**src/rtl/plru_pkg.sv**
```systemverilog
// Shared helpers for the tree pseudo-LRU replacer.
// Heap-ordered tree: node i has children 2i+1 and 2i+2.
package plru_pkg;

  localparam logic [15:0] NO_WAY = '0;

  function automatic int left_child(input int n);
    return 2 * n + 1;
  endfunction

  function automatic int right_child(input int n);
    return 2 * n + 2;
  endfunction

  function automatic int parent(input int n);
    return (n - 1) / 2;
  endfunction

  function automatic logic path_bit(input int w, input int l, input int ww);
    return logic'((w >> (ww - 1 - l)) & 1);
  endfunction

  // Child of node n on the root-to-leaf route, or -1 when n is off the route.
  function automatic int path_child(input int n, input int leaf);
    int x;
    int r;
    x = leaf;
    r = -1;
    for (int i = 0; i < 8; i++) begin
      if (x > n) begin
        if (parent(x) == n) r = x;
        x = parent(x);
      end
    end
    return r;
  endfunction

endpackage

```
**src/rtl/plru_tree_pick.sv**
```systemverilog
// Combinational victim picker: invalid-first, then a lock-aware tree walk.
// A subtree whose ways are all locked is skipped in favour of its sibling.
module plru_tree_pick
  import plru_pkg::*;
#(
  parameter int WAY_NUM = 4
) (
  input  logic [WAY_NUM-2:0] tree,
  input  logic [WAY_NUM-1:0] valid,
  input  logic [WAY_NUM-1:0] lock,
  output logic [WAY_NUM-1:0] victim,
  output logic               none
);

  localparam int NODES = 2 * WAY_NUM - 1;

  logic [NODES-1:0]   all_lk;
  logic [NODES-1:0]   reach;
  logic [WAY_NUM-1:0] free_oh;
  logic               found;
  logic               go_r;

  always_comb begin
    all_lk = '0;
    reach = '0;
    go_r = 1'b0;
    found = 1'b0;
    victim = '0;
    for (int w = 0; w < WAY_NUM; w++)
      all_lk[WAY_NUM-1+w] = lock[w];
    for (int n = WAY_NUM - 2; n >= 0; n--)
      all_lk[n] = all_lk[left_child(n)] & all_lk[right_child(n)];

    reach[0] = 1'b1;
    for (int n = 0; n < WAY_NUM - 1; n++) begin
      go_r = tree[n] ? ~all_lk[right_child(n)] : all_lk[left_child(n)];
      reach[left_child(n)]  = reach[n] & ~go_r;
      reach[right_child(n)] = reach[n] & go_r;
    end

    free_oh = ~valid & ~lock;
    for (int w = 0; w < WAY_NUM; w++) begin
      if (free_oh[w] && !found) begin
        victim[w] = 1'b1;
        found = 1'b1;
      end
    end
    if (!found) victim = reach[NODES-1 -: WAY_NUM];

    none = &lock;
    if (none) victim = '0;
  end

endmodule

```
**src/rtl/plru_tree_replacer.sv**
```systemverilog
// Tree pseudo-LRU replacement unit: one-cycle lookup pipeline,
// same-set forwarding, per-way locks and a bulk clear sweep.
module plru_tree_replacer
  import plru_pkg::*;
#(
  parameter int WAY_NUM     = 4,
  parameter int INDEX_WIDTH = 6,
  parameter int WAY_W       = $clog2(WAY_NUM)
) (
  input  logic                   clk,
  input  logic                   rst_n,
  input  logic                   lookup_valid,
  output logic                   lookup_ready,
  input  logic [INDEX_WIDTH-1:0] lookup_index,
  input  logic [WAY_NUM-1:0]     lookup_hit,
  input  logic [WAY_NUM-1:0]     lookup_way_valid,
  input  logic [WAY_NUM-1:0]     lookup_way_lock,
  output logic                   resp_valid,
  output logic                   resp_hit,
  output logic [WAY_NUM-1:0]     resp_way,
  output logic [WAY_W-1:0]       resp_way_id,
  output logic                   resp_none,
  input  logic                   clear_req,
  output logic                   clear_busy
);

  localparam int LINE_NUM = 2 ** INDEX_WIDTH;
  localparam int TB = WAY_NUM - 1;

  typedef enum logic {
    IDLE,
    CLEAR
  } state_t;

  state_t                 state_q, state_d;
  logic [INDEX_WIDTH-1:0] cnt_q, cnt_d;
  logic [TB-1:0]          tree_q [LINE_NUM];

  logic                   r_valid;
  logic [INDEX_WIDTH-1:0] r_index;
  logic [WAY_NUM-1:0]     r_hit;
  logic [WAY_NUM-1:0]     r_vmask;
  logic [WAY_NUM-1:0]     r_lock;
  logic [TB-1:0]          r_tree;

  logic                   acc;
  logic                   is_hit;
  logic                   none;
  logic                   pick_none;
  logic                   touch_en;
  logic [WAY_NUM-1:0]     hit_oh;
  logic [WAY_NUM-1:0]     pick_oh;
  logic [WAY_NUM-1:0]     sel_oh;
  logic [WAY_W-1:0]       sel_id;
  logic [TB-1:0]          touched;
  logic [TB-1:0]          rd_tree;

  assign lookup_ready = (state_q == IDLE);
  assign clear_busy   = (state_q == CLEAR);
  assign acc          = lookup_valid & lookup_ready;

  plru_tree_pick #(
    .WAY_NUM(WAY_NUM)
  ) u_pick (
    .tree  (r_tree),
    .valid (r_vmask),
    .lock  (r_lock),
    .victim(pick_oh),
    .none  (pick_none)
  );

  always_comb begin
    is_hit = |r_hit;
    hit_oh = r_hit & (~r_hit + WAY_NUM'(1));
    sel_oh = is_hit ? hit_oh : pick_oh;
    none   = ~is_hit & pick_none;
    sel_id = '0;
    for (int w = 0; w < WAY_NUM; w++)
      if (sel_oh[w]) sel_id = WAY_W'(w);
    // Point every node on the selected way's path away from it.
    touched = r_tree;
    for (int n = 0; n < TB; n++) begin
      for (int w = 0; w < WAY_NUM; w++) begin
        if (sel_oh[w] && path_child(n, TB + w) == left_child(n))
          touched[n] = 1'b1;
        else if (sel_oh[w] && path_child(n, TB + w) == right_child(n))
          touched[n] = 1'b0;
      end
    end
  end

  assign touch_en = r_valid & ~none;

  assign rd_tree = (touch_en && r_index == lookup_index) ?
                   touched : tree_q[lookup_index];

  assign resp_valid  = r_valid;
  assign resp_hit    = r_valid & is_hit;
  assign resp_none   = r_valid & none;
  assign resp_way    = r_valid ? sel_oh : WAY_NUM'(NO_WAY);
  assign resp_way_id = r_valid ? sel_id : '0;

  always_ff @(posedge clk or negedge rst_n) begin
    if (!rst_n) begin
      r_valid <= 1'b0;
      r_index <= '0;
      r_hit   <= '0;
      r_vmask <= '0;
      r_lock  <= '0;
      r_tree  <= '0;
    end else begin
      r_valid <= acc;
      if (acc) begin
        r_index <= lookup_index;
        r_hit   <= lookup_hit;
        r_vmask <= lookup_way_valid;
        r_lock  <= lookup_way_lock;
        r_tree  <= rd_tree;
      end
    end
  end

  always_ff @(posedge clk or negedge rst_n) begin
    if (!rst_n) begin
      for (int i = 0; i < LINE_NUM; i++)
        tree_q[i] <= '0;
    end else if (state_q == CLEAR) begin
      tree_q[cnt_q] <= '0;
    end else if (touch_en) begin
      tree_q[r_index] <= touched;
    end
  end

  always_ff @(posedge clk or negedge rst_n) begin
    if (!rst_n) begin
      state_q <= IDLE;
      cnt_q   <= '0;
    end else begin
      state_q <= state_d;
      cnt_q   <= cnt_d;
    end
  end

  // A lookup in the same cycle as clear_req is served first.
  always_comb begin
    state_d = state_q;
    cnt_d   = cnt_q;
    unique case (state_q)
      IDLE: begin
        if (clear_req && !lookup_valid) begin
          state_d = CLEAR;
          cnt_d   = '0;
        end
      end
      CLEAR: begin
        cnt_d = cnt_q + INDEX_WIDTH'(1);
        if (&cnt_q) state_d = IDLE;
      end
    endcase
  end

endmodule
```
**config.mk**
```make
export PLATFORM = ihp-sg13g2
export DESIGN_NAME = plru_tree_replacer
export DESIGN_NICKNAME = d
export VERILOG_FILES = /design/src/rtl/plru_pkg.sv /design/src/rtl/plru_tree_pick.sv /design/src/rtl/plru_tree_replacer.sv
export SDC_FILE = /design/constraint.sdc
export NUM_CORES = 1
export LEC_CHECK = 0
export BUFFER_PORTS_ARGS = -buffer_cell sg13g2_buf_1
export CORE_AREA = 18 18 245 180
export DETAILED_ROUTE_END_ITERATION = 8
export DIE_AREA = 0 0 263 198
export PLACE_DENSITY = 0.95
export SETUP_SLACK_MARGIN = 0.4
export SYNTH_ARGS = -nofsm -noshare
export SYNTH_HDL_FRONTEND = slang
export SYNTH_HIERARCHICAL = 1
export SYNTH_SLANG_ARGS = --single-unit
```
**constraint.sdc**
```tcl
create_clock -name clk -period 3.1 [get_ports clk]
set_clock_uncertainty 0.1 [all_clocks]
set_input_delay 0.465 -clock clk [delete_from_list [all_inputs] [get_ports clk]]
set_output_delay 0.465 -clock clk [all_outputs]
set_load 0.02 [all_outputs]
```
==> results of run 1 <==
==> Yosys cell counts (2+ instances only) <==
| master | number |
|---|---|
| nand2_2 | 8 |
| a221oi_1 | 2 |
| xnor2_1 | 2 |
| mux4_1 | 41 |
| nor2_2 | 20 |
| nor2_1 | 76 |
| nor4_2 | 2 |
| buf_1 | 34 |
| a21oi_2 | 2 |
| nand3b_1 | 4 |
| buf_2 | 30 |
| and2_2 | 2 |
| nor2b_1 | 170 |
| nand3_1 | 35 |
| or2_1 | 18 |
| and3_1 | 3 |
| nand2_1 | 39 |
| a21o_1 | 3 |
| nand2b_1 | 30 |
| nor3_2 | 6 |
| inv_1 | 15 |
| buf_16 | 2 |
| and2_1 | 46 |
| inv_2 | 3 |
| dfrbpq_1 | 221 |
| mux2_1 | 223 |
| nor4_1 | 9 |
| nand4_1 | 10 |
| buf_8 | 13 |
| or3_1 | 3 |
| nor3_1 | 11 |
| xor2_1 | 9 |
| buf_4 | 19 |
| o21ai_1 | 37 |
| a21oi_1 | 12 |
| nor2b_2 | 4 |
| a22oi_1 | 4 |
==> cells in the final DEF (no fill, tap or decap), types with 4 or more instances in the layout <==
cell / instances
buf_2: 4
nand3_1: 35
nor2b_1: 170
xor2_1: 9
mux2_1: 223
nand3b_1: 4
or2_1: 18
a22oi_1: 4
nor2_2: 20
nand4_1: 10
nor2b_2: 4
nand2_1: 39
nor4_1: 9
a21oi_1: 12
dfrbpq_1: 221
inv_1: 15
o21ai_1: 37
nor3_1: 11
nor3_2: 6
buf_1: 141
buf_16: 28
nor2_1: 76
nand2_2: 8
buf_8: 6
mux4_1: 41
and2_1: 46
nand2b_1: 30
==> cell type report <==
type | instances | area (um^2) | area share (%)
inverters | 19 | 114 | 0.469
clock buffers | 34 | 1410 | 5.79
repair buffers | 146 | 1070 | 4.41
flip-flops and latches | 221 | 10800 | 44.4
multi-input cells | 837 | 10900 | 44.9
==> critical path: cells and delay by family (launching register included) <==
kind            cells  cell delay, ns
compound gates      4            0.76
buf+inv             2            0.51
flops               1            0.21
simple gates        3            0.47
mux                 1            0.15
==> metrics by stage <==
step                      util, %  cells  hold WS (ns)  setup slack (ns)
final                        67.8   1257         0.224             0.776
after global routing         67.8   1257         0.228             0.627
after CTS                    67.8   1257         0.225             0.834
after detailed placement     63.8   1223         0.219             0.861
after global placement       63.8   1223         0.212             0.938
after floorplan                 -   1175         0.197              1.34
==> cell families (layout without fill, tap and decap cells) <==
kind of cell,count (synthesis),after routing,share of synthesized area (%)
compound gates,60,60,2.53
xor+xnor,11,11,0.692
buf+inv,117,199,5.66
flops,221,221,46.9
mux,265,265,24.4
simple gates,501,501,19.8
==> how the worst max path moves through the flow <==
stage	from	cells past startpoint	end
3_5_place_dp	r_lock[3]$_DFFE_PN0P_	10	tree_q[72]$_DFFE_PN0P_
4_1_cts	r_lock[2]$_DFFE_PN0P_	10	tree_q[17]$_DFFE_PN0P_
6_report	r_lock[3]$_DFFE_PN0P_	10	tree_q[36]$_DFFE_PN0P_
5_1_grt	r_lock[3]$_DFFE_PN0P_	10	tree_q[158]$_DFFE_PN0P_
3_3_place_gp	lookup_index[0]	9	r_tree[1]$_DFFE_PN0P_
2_1_floorplan	r_lock[2]$_DFFE_PN0P_	8	resp_way_id[0]
==> layer usage <==
metal | wire, um | share of wire, % | vias to the layer above | track usage (%)
Metal1 | - | - | 4395 | -
Metal2 | 22300 | 45 | 4578 | 28.3
Metal3 | 23600 | 47 | 590 | 21.3
Metal4 | 3550 | 7.1 | 51 | 0.921
Metal5 | 578 | 1.2 | - | 0.212
==> registers in the layout, summed over array words and instances, names as in the netlist <==
| register | cells |
|---|---|
| r_vmask | 4 |
| tree_q | 192 |
| r_lock | 4 |
| resp_valid | 1 |
| cnt_q | 6 |
| r_tree | 3 |
| r_hit | 4 |
| clear_busy | 1 |
| r_index | 6 |
==> power groups by stage <==
stage	combinational, W	clock [W]	sequential, W
final	0.00178	0.00228	0.00432
after global routing	0.00190	0.00235	0.00433
after CTS	0.00172	0.00226	0.00431
after detailed placement	0.00169	0	0.00434
after global placement	0.00163	0	0.00433
after floorplan	0.00132	0	0.00425
==> metrics.md, run 1 <==
| Metric | Value |
|---|---|
| Pwr/cell area | `344 nW/um^2` |
| First-pass GRT wire length | `75,100 um` |
| Max transition margin | `74.2%` |
| Mapped cell area | `23,100 um^2` |
| Final Instance Area | `24,400 um^2` |
| Die width | `263 um` |
| RSZ-0062 raised after global routing | `false` |
| Top Ports | `33` |
| Final nets | `1,280` |
| Routed length per instance | `39.8 um` |
| Clock latency on the worst-skew pair | `0.31 ns` |
| Gate power share | `21.3%` |
| Post-Syn Area per Cell | `19.6 um^2` |
| Hold_sp | `r_vmask[0]$_DFFE_PN0P_` |
| Largest net degree at the start of global routing | `9` |
| Setup TNS | `0 ns` |
| Antenna violations before repair | `0` |
| DRC | `0` |
| Final total power | `0.00837 W` |
| Setup violators final | `0` |
| Die Ht | `198 um` |
| Critical path class | `reg2reg` |
| Core area | `36,000 um^2` |
| Post-synthesis cell type count | `44` |
| Internal | `0.00613 W` |
| Max-cap violations | `0` |
| Area contributors post-synth | `dfrbpq_1 47%, mux2_1 18%, mux4_1 6.8%, nor2b_1 6.7%, nor2_1 2.4%` |
| TritonCTS Buffers | `33` |
| CTS tree | `built` |
| Max-fanout violation count | `0` |
| CP endpoint kind | `flip-flop` |
| Register area share after synthesis | `46.9%` |
| Worst path max stage delay | `0.44 ns` |
| Share of layout cells above drive strength 1 | `7.24%` |
| Vias in the first global route | `9,761` |
| Iteration count of the initial detailed-routing pass | `5` |
| Hold Path Sink | `r_vmask[0]$_DFFE_PN0P_` |
| Detail Route Antenna Nets | `0` |
| Diode count | `0` |
| HPWL Detailed | `37,400 um` |
| Grt total ovfl | `0` |
| H-tree levels | `2` |
| Critical Path RT | `3.18 ns` |
| Highest Clock Rate | `0.430 GHz` |
| Port Buf Inserts | `32` |
| Status | `finished clean` |
| Lkg Pwr | `914 nW` |
| Cells after Synth | `1,175` |
| Yosys reg bits | `221` |
| Area grow syn2layout | `5.61%` |
| Critical-path top delay cell | `o21ai_1` |
| Switch Pwr | `0.00224 W` |
| Pins over their slew limit | `0` |
| Sw frac | `26.7%` |
| Measured slew at the worst slew-check pin | `0.648 ns` |
| Clock tree buffer depth | `3` |
| Site Rows | `42` |
| Reg2Reg Depth | `10` |
| Syn_nets | `1,197` |
| Total number of vias | `9,614` |
| Die area | `52,100 um^2` |
| Critical Path AT | `2.41 ns` |
| Min Tclk post-route | `2.32 ns` |
| Via density | `7.65` |
| Fill count | `1,438` |
| GPL Wtd Cong | `0.531` |
| CTS Root Cell | `buf_8` |
| Clk pwr share | `27.2%` |
| R2r endpoint | `tree_q[36]$_DFFE_PN0P_` |
| Post-CTS setup-driven buffer insertion count | `0` |
| CTS sink cnt | `221` |
| RR Startpoint | `r_lock[3]$_DFFE_PN0P_` |
| Reg clk slew, reported paths | `0.03 ns` |
| Area leader, netlist | `dfrbpq_1` |
| Worst Hold Class | `reg2reg` |
| YS warnings | `4` |
| Share of the synthesized area in the top cell type | `46.9%` |
| Reg-to-reg slack, setup | `0.78 ns` |
| VDD IR max | `4.97 mV` |
| Area after DPL | `23,000 um^2` |
| Hold Fails Final Rpt | `0` |
| WL final | `50,000 um` |
| Initial DRC count | `779` |
| GR Util All Layers | `12.5%` |
| Post-CTS Hold Fix Bufs | `0` |
| Tapcells | `0` |
| Sequential Power Share | `51.5%` |
| Initial core utilization | `64.2%` |
| Gates resized, CTS repair | `0` |
| Hold path cells | `1` |
| CP Launch Type | `flip-flop` |
| Final worst-path cycle share | `75.0%` |
| Worst Path Max Fanout | `8` |
| Synth Flop Type | `dfrbpq_1` |
| Cell Chain, Critical Path | `and2_2 -> a21oi_2 -> or3_1 -> o21ai_1 -> nor2b_1 -> a21oi_1 -> o21ai_1 -> buf_1 -> buf_1 -> mux2_1` |
No activity file was read; power rests on OpenSTA's default activity.
==> run 2: changes to the inputs <==
- CORE_AREA: 18 18 245 180 -> 18 18 262 192
- DIE_AREA: 0 0 263 198 -> 0 0 280 210
- PLACE_DENSITY: 0.95 -> 0.89
- clock period: 3.1 -> 2 ns (I/O delays scaled with it)
==> run 2 against run 1 <==
Worst hold slack got worse by 0.15 ns. Global-route usage fell by 1.0 points. Cell area rose by 9.5%. Non-clock buffer count rose by 97. Critical path depth rose by 6. Sequential share of layout area fell by 3.8 points. Total power rose by 81%. Register-to-register slack got worse by 0.75 ns. Worst setup slack got worse by 0.75 ns. Combinational power rose to 2.8 times the previous value. Critical endpoint is now tree_q[2]$_DFFE_PN0P_.
==> metrics.md, run 2 (synthesized netlist as in run 1, its figures left out) <==
| Metric | Value |
|---|---|
| Commonest non-fill, non-tap cell in the layout | `mux2_1` |
| Worst path bufs/invs | `8 (+6)` |
| Iteration count of the initial detailed-routing pass | `5 (unchanged)` |
| Clock latency on the worst-skew pair | `0.30 ns (about the same)` |
| Max FFs per register | `192 (unchanged)` |
| Reg clk slew, reported paths | `0.03 ns (about the same)` |
| Share of layout cells above drive strength 1 | `17.8% (+11 points)` |
| Die Ht | `210 um (+6.1%)` |
| Metal2 WL | `25,400 um (+14%)` |
| Lkg Pwr | `1170 nW (+28%)` |
| Core area | `41,400 um^2 (+15%)` |
| Hold_sp | `lookup_hit[2]` |
| Status | `finished clean` |
| Largest net degree at the start of global routing | `9 (unchanged)` |
| Initial DRC count | `955 (+23%)` |
| Routed wl Metal4 | `4560 um (+29%)` |
| Routed length per instance | `41.4 um (+4.2%)` |
| Post-CTS Hold Fix Bufs | `0 (unchanged)` |
| Worst path max stage delay | `0.19 ns (-0.25 ns)` |
| Worst path top cell family by delay | `buffers and inverters` |
| Final nets | `1,377 (+7.6%)` |
| CP endpoint kind | `flip-flop` |
| Die width | `280 um (+6.5%)` |
| Site Rows | `45 (+7.1%)` |
| Pwr/cell area | `569 nW/um^2 (+65%)` |
| Total number of vias | `10,400 (+7.8%)` |
| CTS tree | `built` |
| WL final | `56,100 um (+12%)` |
| Die area | `58,800 um^2 (+13%)` |
| RR Startpoint | `r_lock[3]$_DFFE_PN0P_` |
| Fill count | `1,692 (+18%)` |
| Highest Clock Rate | `0.507 GHz (+18%)` |
| Critical Path AT | `2.05 ns (-0.36 ns)` |
| Diode count | `0 (unchanged)` |
| Port Buf Inserts | `32 (unchanged)` |
| Clock tree buffer depth | `3 (unchanged)` |
| Setup violators final | `0 (unchanged)` |
| Antenna violations before repair | `0 (unchanged)` |
| Top Ports | `33 (unchanged)` |
| Tapcells | `0 (unchanged)` |
| Metal3 wire len | `25,600 um (+8.4%)` |
| Final total power | `0.0152 W (+81%)` |
| First-pass GRT wire length | `78,000 um (+3.8%)` |
| Final Hold Slack | `0.0720 ns (-0.152 ns)` |
| Max-cap violations | `0 (unchanged)` |
| Regs by FF count | `tree_q: 192 flops, cnt_q: 6 flops, r_index: 6 flops` |
| GPL Wtd Cong | `0.544 (+2.5%)` |
| Area grow syn2layout | `15.6%` |
| Largest reg by FF count | `tree_q` |
| Grt total ovfl | `0 (unchanged)` |
| Worst Path Max Fanout | `7 (-1)` |
| Pins over their slew limit | `0 (unchanged)` |
| Max-fanout violation count | `0 (unchanged)` |
| Vias in the first global route | `10,100 (+3.3%)` |
| GR Util All Layers | `11.5% (-1.0 points)` |
| Hold Fails Final Rpt | `0 (unchanged)` |
| CP Launch Type | `flip-flop` |
| H-tree levels | `2 (unchanged)` |
| VDD IR max | `10.8 mV (+120%)` |
| CP startpoint | `r_lock[3]$_DFFE_PN0P_` |
| Critical-path top delay cell | `dfrbpq_2` |
| Critical Path RT | `2.08 ns (-1.10 ns)` |
| Max transition margin | `80.1% (+5.9 points)` |
| Most frequent cells in the layout | `223 x mux2_1, 216 x dfrbpq_1, 165 x nor2b_1, 138 x buf_1, 69 x nor2_1` |
| CTS Root Cell | `buf_8` |
| Initial core utilization | `55.7% (-8.4 points)` |
| Cell Chain, Critical Path | `and2_2 -> buf_2 -> a21oi_2 -> buf_1 -> a21oi_2 -> nor3_2 -> nor2_2 -> buf_1 -> o21ai_1 -> a22oi_1 -> buf_1 -> buf_2 -> buf_16 -> buf_16 -> buf_16 -> mux2_1` |
| Worst Hold Class | `in2reg` |
| Via density | `7.65 (about the same)` |
| DRC | `0 (unchanged)` |
| RSZ-0062 raised after global routing | `true` |
| TritonCTS Buffers | `33 (unchanged)` |
| Min Tclk post-route | `1.97 ns (-0.352 ns)` |
| Measured slew at the worst slew-check pin | `0.500 ns (-0.148 ns)` |
| CTS sink cnt | `221 (unchanged)` |
| Final worst-path cycle share | `98.6% (+24 points)` |
| Detail Route Antenna Nets | `0 (unchanged)` |
| Critical path class | `reg2reg` |
| HPWL Detailed | `36,900 um (-1.2%)` |
run 2: per-stage QoR:
step	TNS (ns)	utilization (%)	setup WS (ns)	area, um^2	cells
2_1_floorplan	0	-	0.402	23100	1175
6_report	0	64.4	0.0274	26700	1354
4_1_cts	0	62.8	0.235	26000	1337
3_5_place_dp	-1.11	56.5	-0.0617	23400	1258
3_3_place_gp	-0.0499	56.5	-0.0153	23400	1258
5_1_grt	-0.0169	64.4	-0.0105	26700	1354
run 2: worst paths after layout:
check                                           to  slack (ns)  cells past startpoint
max                          tree_q[2]$_DFFE_PN0P_        0.03                     16
min                           r_hit[2]$_DFFE_PN0P_        0.07                      3
min reg2reg                 r_vmask[2]$_DFFE_PN0P_        0.24                      1
min in group asynchronous  tree_q[173]$_DFFE_PN0P_        0.32                      2
max in group asynchronous    tree_q[5]$_DFFE_PN0P_        0.98                      4
max reg2reg                  tree_q[2]$_DFFE_PN0P_        0.03                     16
run 2: cell type report:
class                           count  area, um^2  share of cell area, %
Multi-Input combinational cell    837       11100                   41.7
Sequential cell                   221       10800                   40.6
Timing Repair Buffer              243        3180                   11.9
Clock buffer                       34        1410                   5.29
Inverter                           19         114                  0.428
run 2: per-layer routing:
layer / global-route usage (%) / vias up / share of wire [%]
Metal2: 25.9 / 5002 / 45
Metal4: 0.398 / 62 / 8.1
Metal5: 0.195 / - / 1.0
Metal1: - / 4603 / -
Metal3: 19.9 / 697 / 46
run 2: repair_timing:
| item | CTS | global route |
|---|---|---|
| endpoints found under the setup margin | 201 | 204 |
| setup buffers | 45 | 17 |
| resized for setup | 116 | 78 |
| pin swaps | 28 | 32 |
run 2: tightest hold or removal path, delay by kind of cell:
kind                   cells  cell delay (ns)
AO/OA/AOI/OAI              1             0.05
buffers and inverters      1             0.05
AND/OR/NAND/NOR            1             0.03
run 2: where the power goes:
group | total, W | internal (W) | switching (W)
Sequential | 0.00669 | 0.00643 | 0.000261
Clock | 0.00353 | 0.00224 | 0.00129
Combinational | 0.00495 | 0.00249 | 0.00246
==> run 3: changes to the inputs <==
- MAX_ROUTING_LAYER: not set -> Metal4
- PLACE_DENSITY: 0.89 -> 0.76
- RECOVER_POWER: not set -> 100
==> run 3 against run 2 <==
Via count shrank 5.8%. Largest cell class unchanged. Critical path type unchanged. Sequential power grew 0.6%. Register-to-register slack gained 0.03 ns. Flip-flop and latch count is the same. First-iteration DRC count shrank 37%. Maximum frequency grew 1.8%. Final cell count grew 2.1%. Total power grew 1.0%. Combinational power grew 3%. Routed wire length shrank 9.1%. Critical path depth shrank 4.
==> metrics.md, run 3 (synthesized netlist as in run 1, its figures left out) <==
| Metric | Value |
|---|---|
| Reg clk slew, reported paths | `0.03 ns (about the same)` |
| Worst Hold Class | `in2reg` |
| Lkg Pwr | `1130 nW (-3.5%)` |
| Grt total ovfl | `0 (unchanged)` |
| Clock tree buffer depth | `3 (unchanged)` |
| Status | `finished clean` |
| Min Tclk post-route | `1.94 ns (-0.0350 ns)` |
| WL final | `51,000 um (-9.1%)` |
| Critical Path RT | `2.07 ns (about the same)` |
| Total number of vias | `9,761 (-5.8%)` |
| Diode count | `0 (unchanged)` |
| Setup TNS | `0 ns (unchanged)` |
| H-tree levels | `2 (unchanged)` |
| Initial DRC count | `604 (-37%)` |
| Die area | `58,800 um^2 (unchanged)` |
| Final nets | `1,405 (+2.0%)` |
| Area grow syn2layout | `16.1%` |
| Vias in the first global route | `9,727 (-3.6%)` |
| CTS tree | `built` |
| Initial core utilization | `55.7% (unchanged)` |
| Commonest non-fill, non-tap cell in the layout | `mux2_1` |
| Die width | `280 um (unchanged)` |
| VDD IR max | `15.1 mV (+40%)` |
| Critical Path AT | `2.01 ns (-0.04 ns)` |
| Highest Clock Rate | `0.516 GHz (+1.8%)` |
| TritonCTS Buffers | `33 (unchanged)` |
| Antenna violations before repair | `0 (unchanged)` |
| Core area | `41,400 um^2 (unchanged)` |
| Metal3 wire len | `24,900 um (-2.6%)` |
| CTS sink cnt | `221 (unchanged)` |
| Max FFs per register | `192 (unchanged)` |
| Setup violators final | `0 (unchanged)` |
| Max-fanout violation count | `0 (unchanged)` |
| HPWL Detailed | `36,900 um (-0.10%)` |
| Top Ports | `33 (unchanged)` |
| Detail Route Antenna Nets | `0 (unchanged)` |
| CTS Root Cell | `buf_8` |
| Hold Fails Final Rpt | `0 (unchanged)` |
| Max-cap violations | `0 (unchanged)` |
| Most frequent cells in the layout | `223 x mux2_1, 215 x dfrbpq_1, 183 x buf_1, 168 x nor2b_1, 75 x nor2_1` |
| Measured slew at the worst slew-check pin | `0.486 ns (-0.0142 ns)` |
| Setup ws final | `0.0623 ns (+0.0350 ns)` |
| Tapcells | `0 (unchanged)` |
| Iteration count of the initial detailed-routing pass | `5 (unchanged)` |
| Pwr/cell area | `572 nW/um^2 (+0.61%)` |
| Clock latency on the worst-skew pair | `0.31 ns (about the same)` |
| CP Launch Type | `flip-flop` |
| Metal2 WL | `23,600 um (-7.0%)` |
| DRC | `0 (unchanged)` |
| Largest net degree at the start of global routing | `9 (unchanged)` |
| RSZ-0062 raised after global routing | `true` |
| Worst slack, placed | `0.177 ns (+0.238 ns)` |
| Routed wl Metal4 | `2460 um (-46%)` |
| Pins over their slew limit | `0 (unchanged)` |
| Port Buf Inserts | `32 (unchanged)` |
| Regs by FF count | `tree_q: 192 flops, cnt_q: 6 flops, r_index: 6 flops` |
| Die Ht | `210 um (unchanged)` |
| Final worst-path cycle share | `96.9% (-1.7 points)` |
| Max transition margin | `80.6% (+0.56 points)` |
| Final Util | `64.7% (+0.28 points)` |
| Via density | `7.06 (-7.7%)` |
| GPL Wtd Cong | `0.644 (+18%)` |
| Share of layout cells above drive strength 1 | `14.5% (-3.3 points)` |
| Largest reg by FF count | `tree_q` |
| GR Util All Layers | `14.7% (+3.3 points)` |
| Critical path class | `reg2reg` |
| Site Rows | `45 (unchanged)` |
| Worst Path Max Fanout | `7 (unchanged)` |
| Routed length per instance | `36.9 um (-11%)` |
| First-pass GRT wire length | `72,800 um (-6.6%)` |
| Post-CTS Hold Fix Bufs | `0 (unchanged)` |
| CP endpoint kind | `flip-flop` |
==> run 3: where the power goes <==
part / switching (W) / internal (W)
Combinational: 0.00234 / 0.00275
Sequential: 0.000297 / 0.00643
Clock: 0.00128 / 0.00224
Total: 0.00391 / 0.0114
==> run 3: cell type report <==
class                   count  area [um^2]
fillers                  1850        14600
repair buffers            271         3380
clock buffers              34         1410
inverters                  19          114
flip-flops and latches    221        10800
multi-input cells         837        11100
==> run 3: layer usage <==
| layer | vias up | track usage (%) | part of all wire (%) |
|---|---|---|---|
| Metal1 | 4655 | - | - |
| Metal3 | 419 | 19.7 | 49 |
| Metal5 | - | - | 0 |
| Metal4 | 0 | 0.347 | 4.8 |
| Metal2 | 4687 | 23.0 | 46 |
==> run 3: path summary, 6_finish.rpt <==
kind,startpoint,endpoint,slack (ns),cells after the start
setup reg to reg,r_hit[2]$_DFFE_PN0P_,r_tree[1]$_DFFE_PN0P_,0.06,12
setup / recovery,r_hit[2]$_DFFE_PN0P_,r_tree[1]$_DFFE_PN0P_,0.06,12
hold reg to reg,r_vmask[0]$_DFFE_PN0P_,r_vmask[0]$_DFFE_PN0P_,0.22,1
max in group asynchronous,rst_n,tree_q[69]$_DFFE_PN0P_,0.67,4
min in group asynchronous,rst_n,tree_q[40]$_DFFE_PN0P_,0.34,2
hold / removal,lookup_hit[3],r_hit[3]$_DFFE_PN0P_,0.05,3
==> run 3: what timing repair did <==
action / 4_1_cts / 5_1_grt
pin swaps: 15 / 40
endpoints found under the setup margin: 189 / 200
resized for setup: 52 / 122
setup buffers: 26 / 59
==> run 3: critical path: stages, from the launching register on <==
cell and delay, ns:
dfrbpq_1 0.24, nor2_1 0.31, nand3_1 0.20, buf_1 0.11, buf_1 0.07, buf_1 0.07
buf_1 0.06, buf_1 0.06, nand4_1 0.07, buf_2 0.12, nand4_1 0.10, a221oi_1 0.15
a22oi_1 0.14
==> run 3: stage by stage <==
| step | instance area, um^2 | hold slack (ns) | instances | total power, W |
|---|---|---|---|---|
| floorplan | 23100 | 0.197 | 1175 | 0.00863 |
| detailed placement | 23500 | 0.215 | 1263 | 0.00966 |
| finish | 26800 | 0.0540 | 1382 | 0.0153 |
| global placement | 23500 | 0.209 | 1263 | 0.00962 |
| global route | 26800 | 0.0398 | 1382 | 0.0157 |
| CTS | 25400 | 0.0410 | 1323 | 0.0135 |
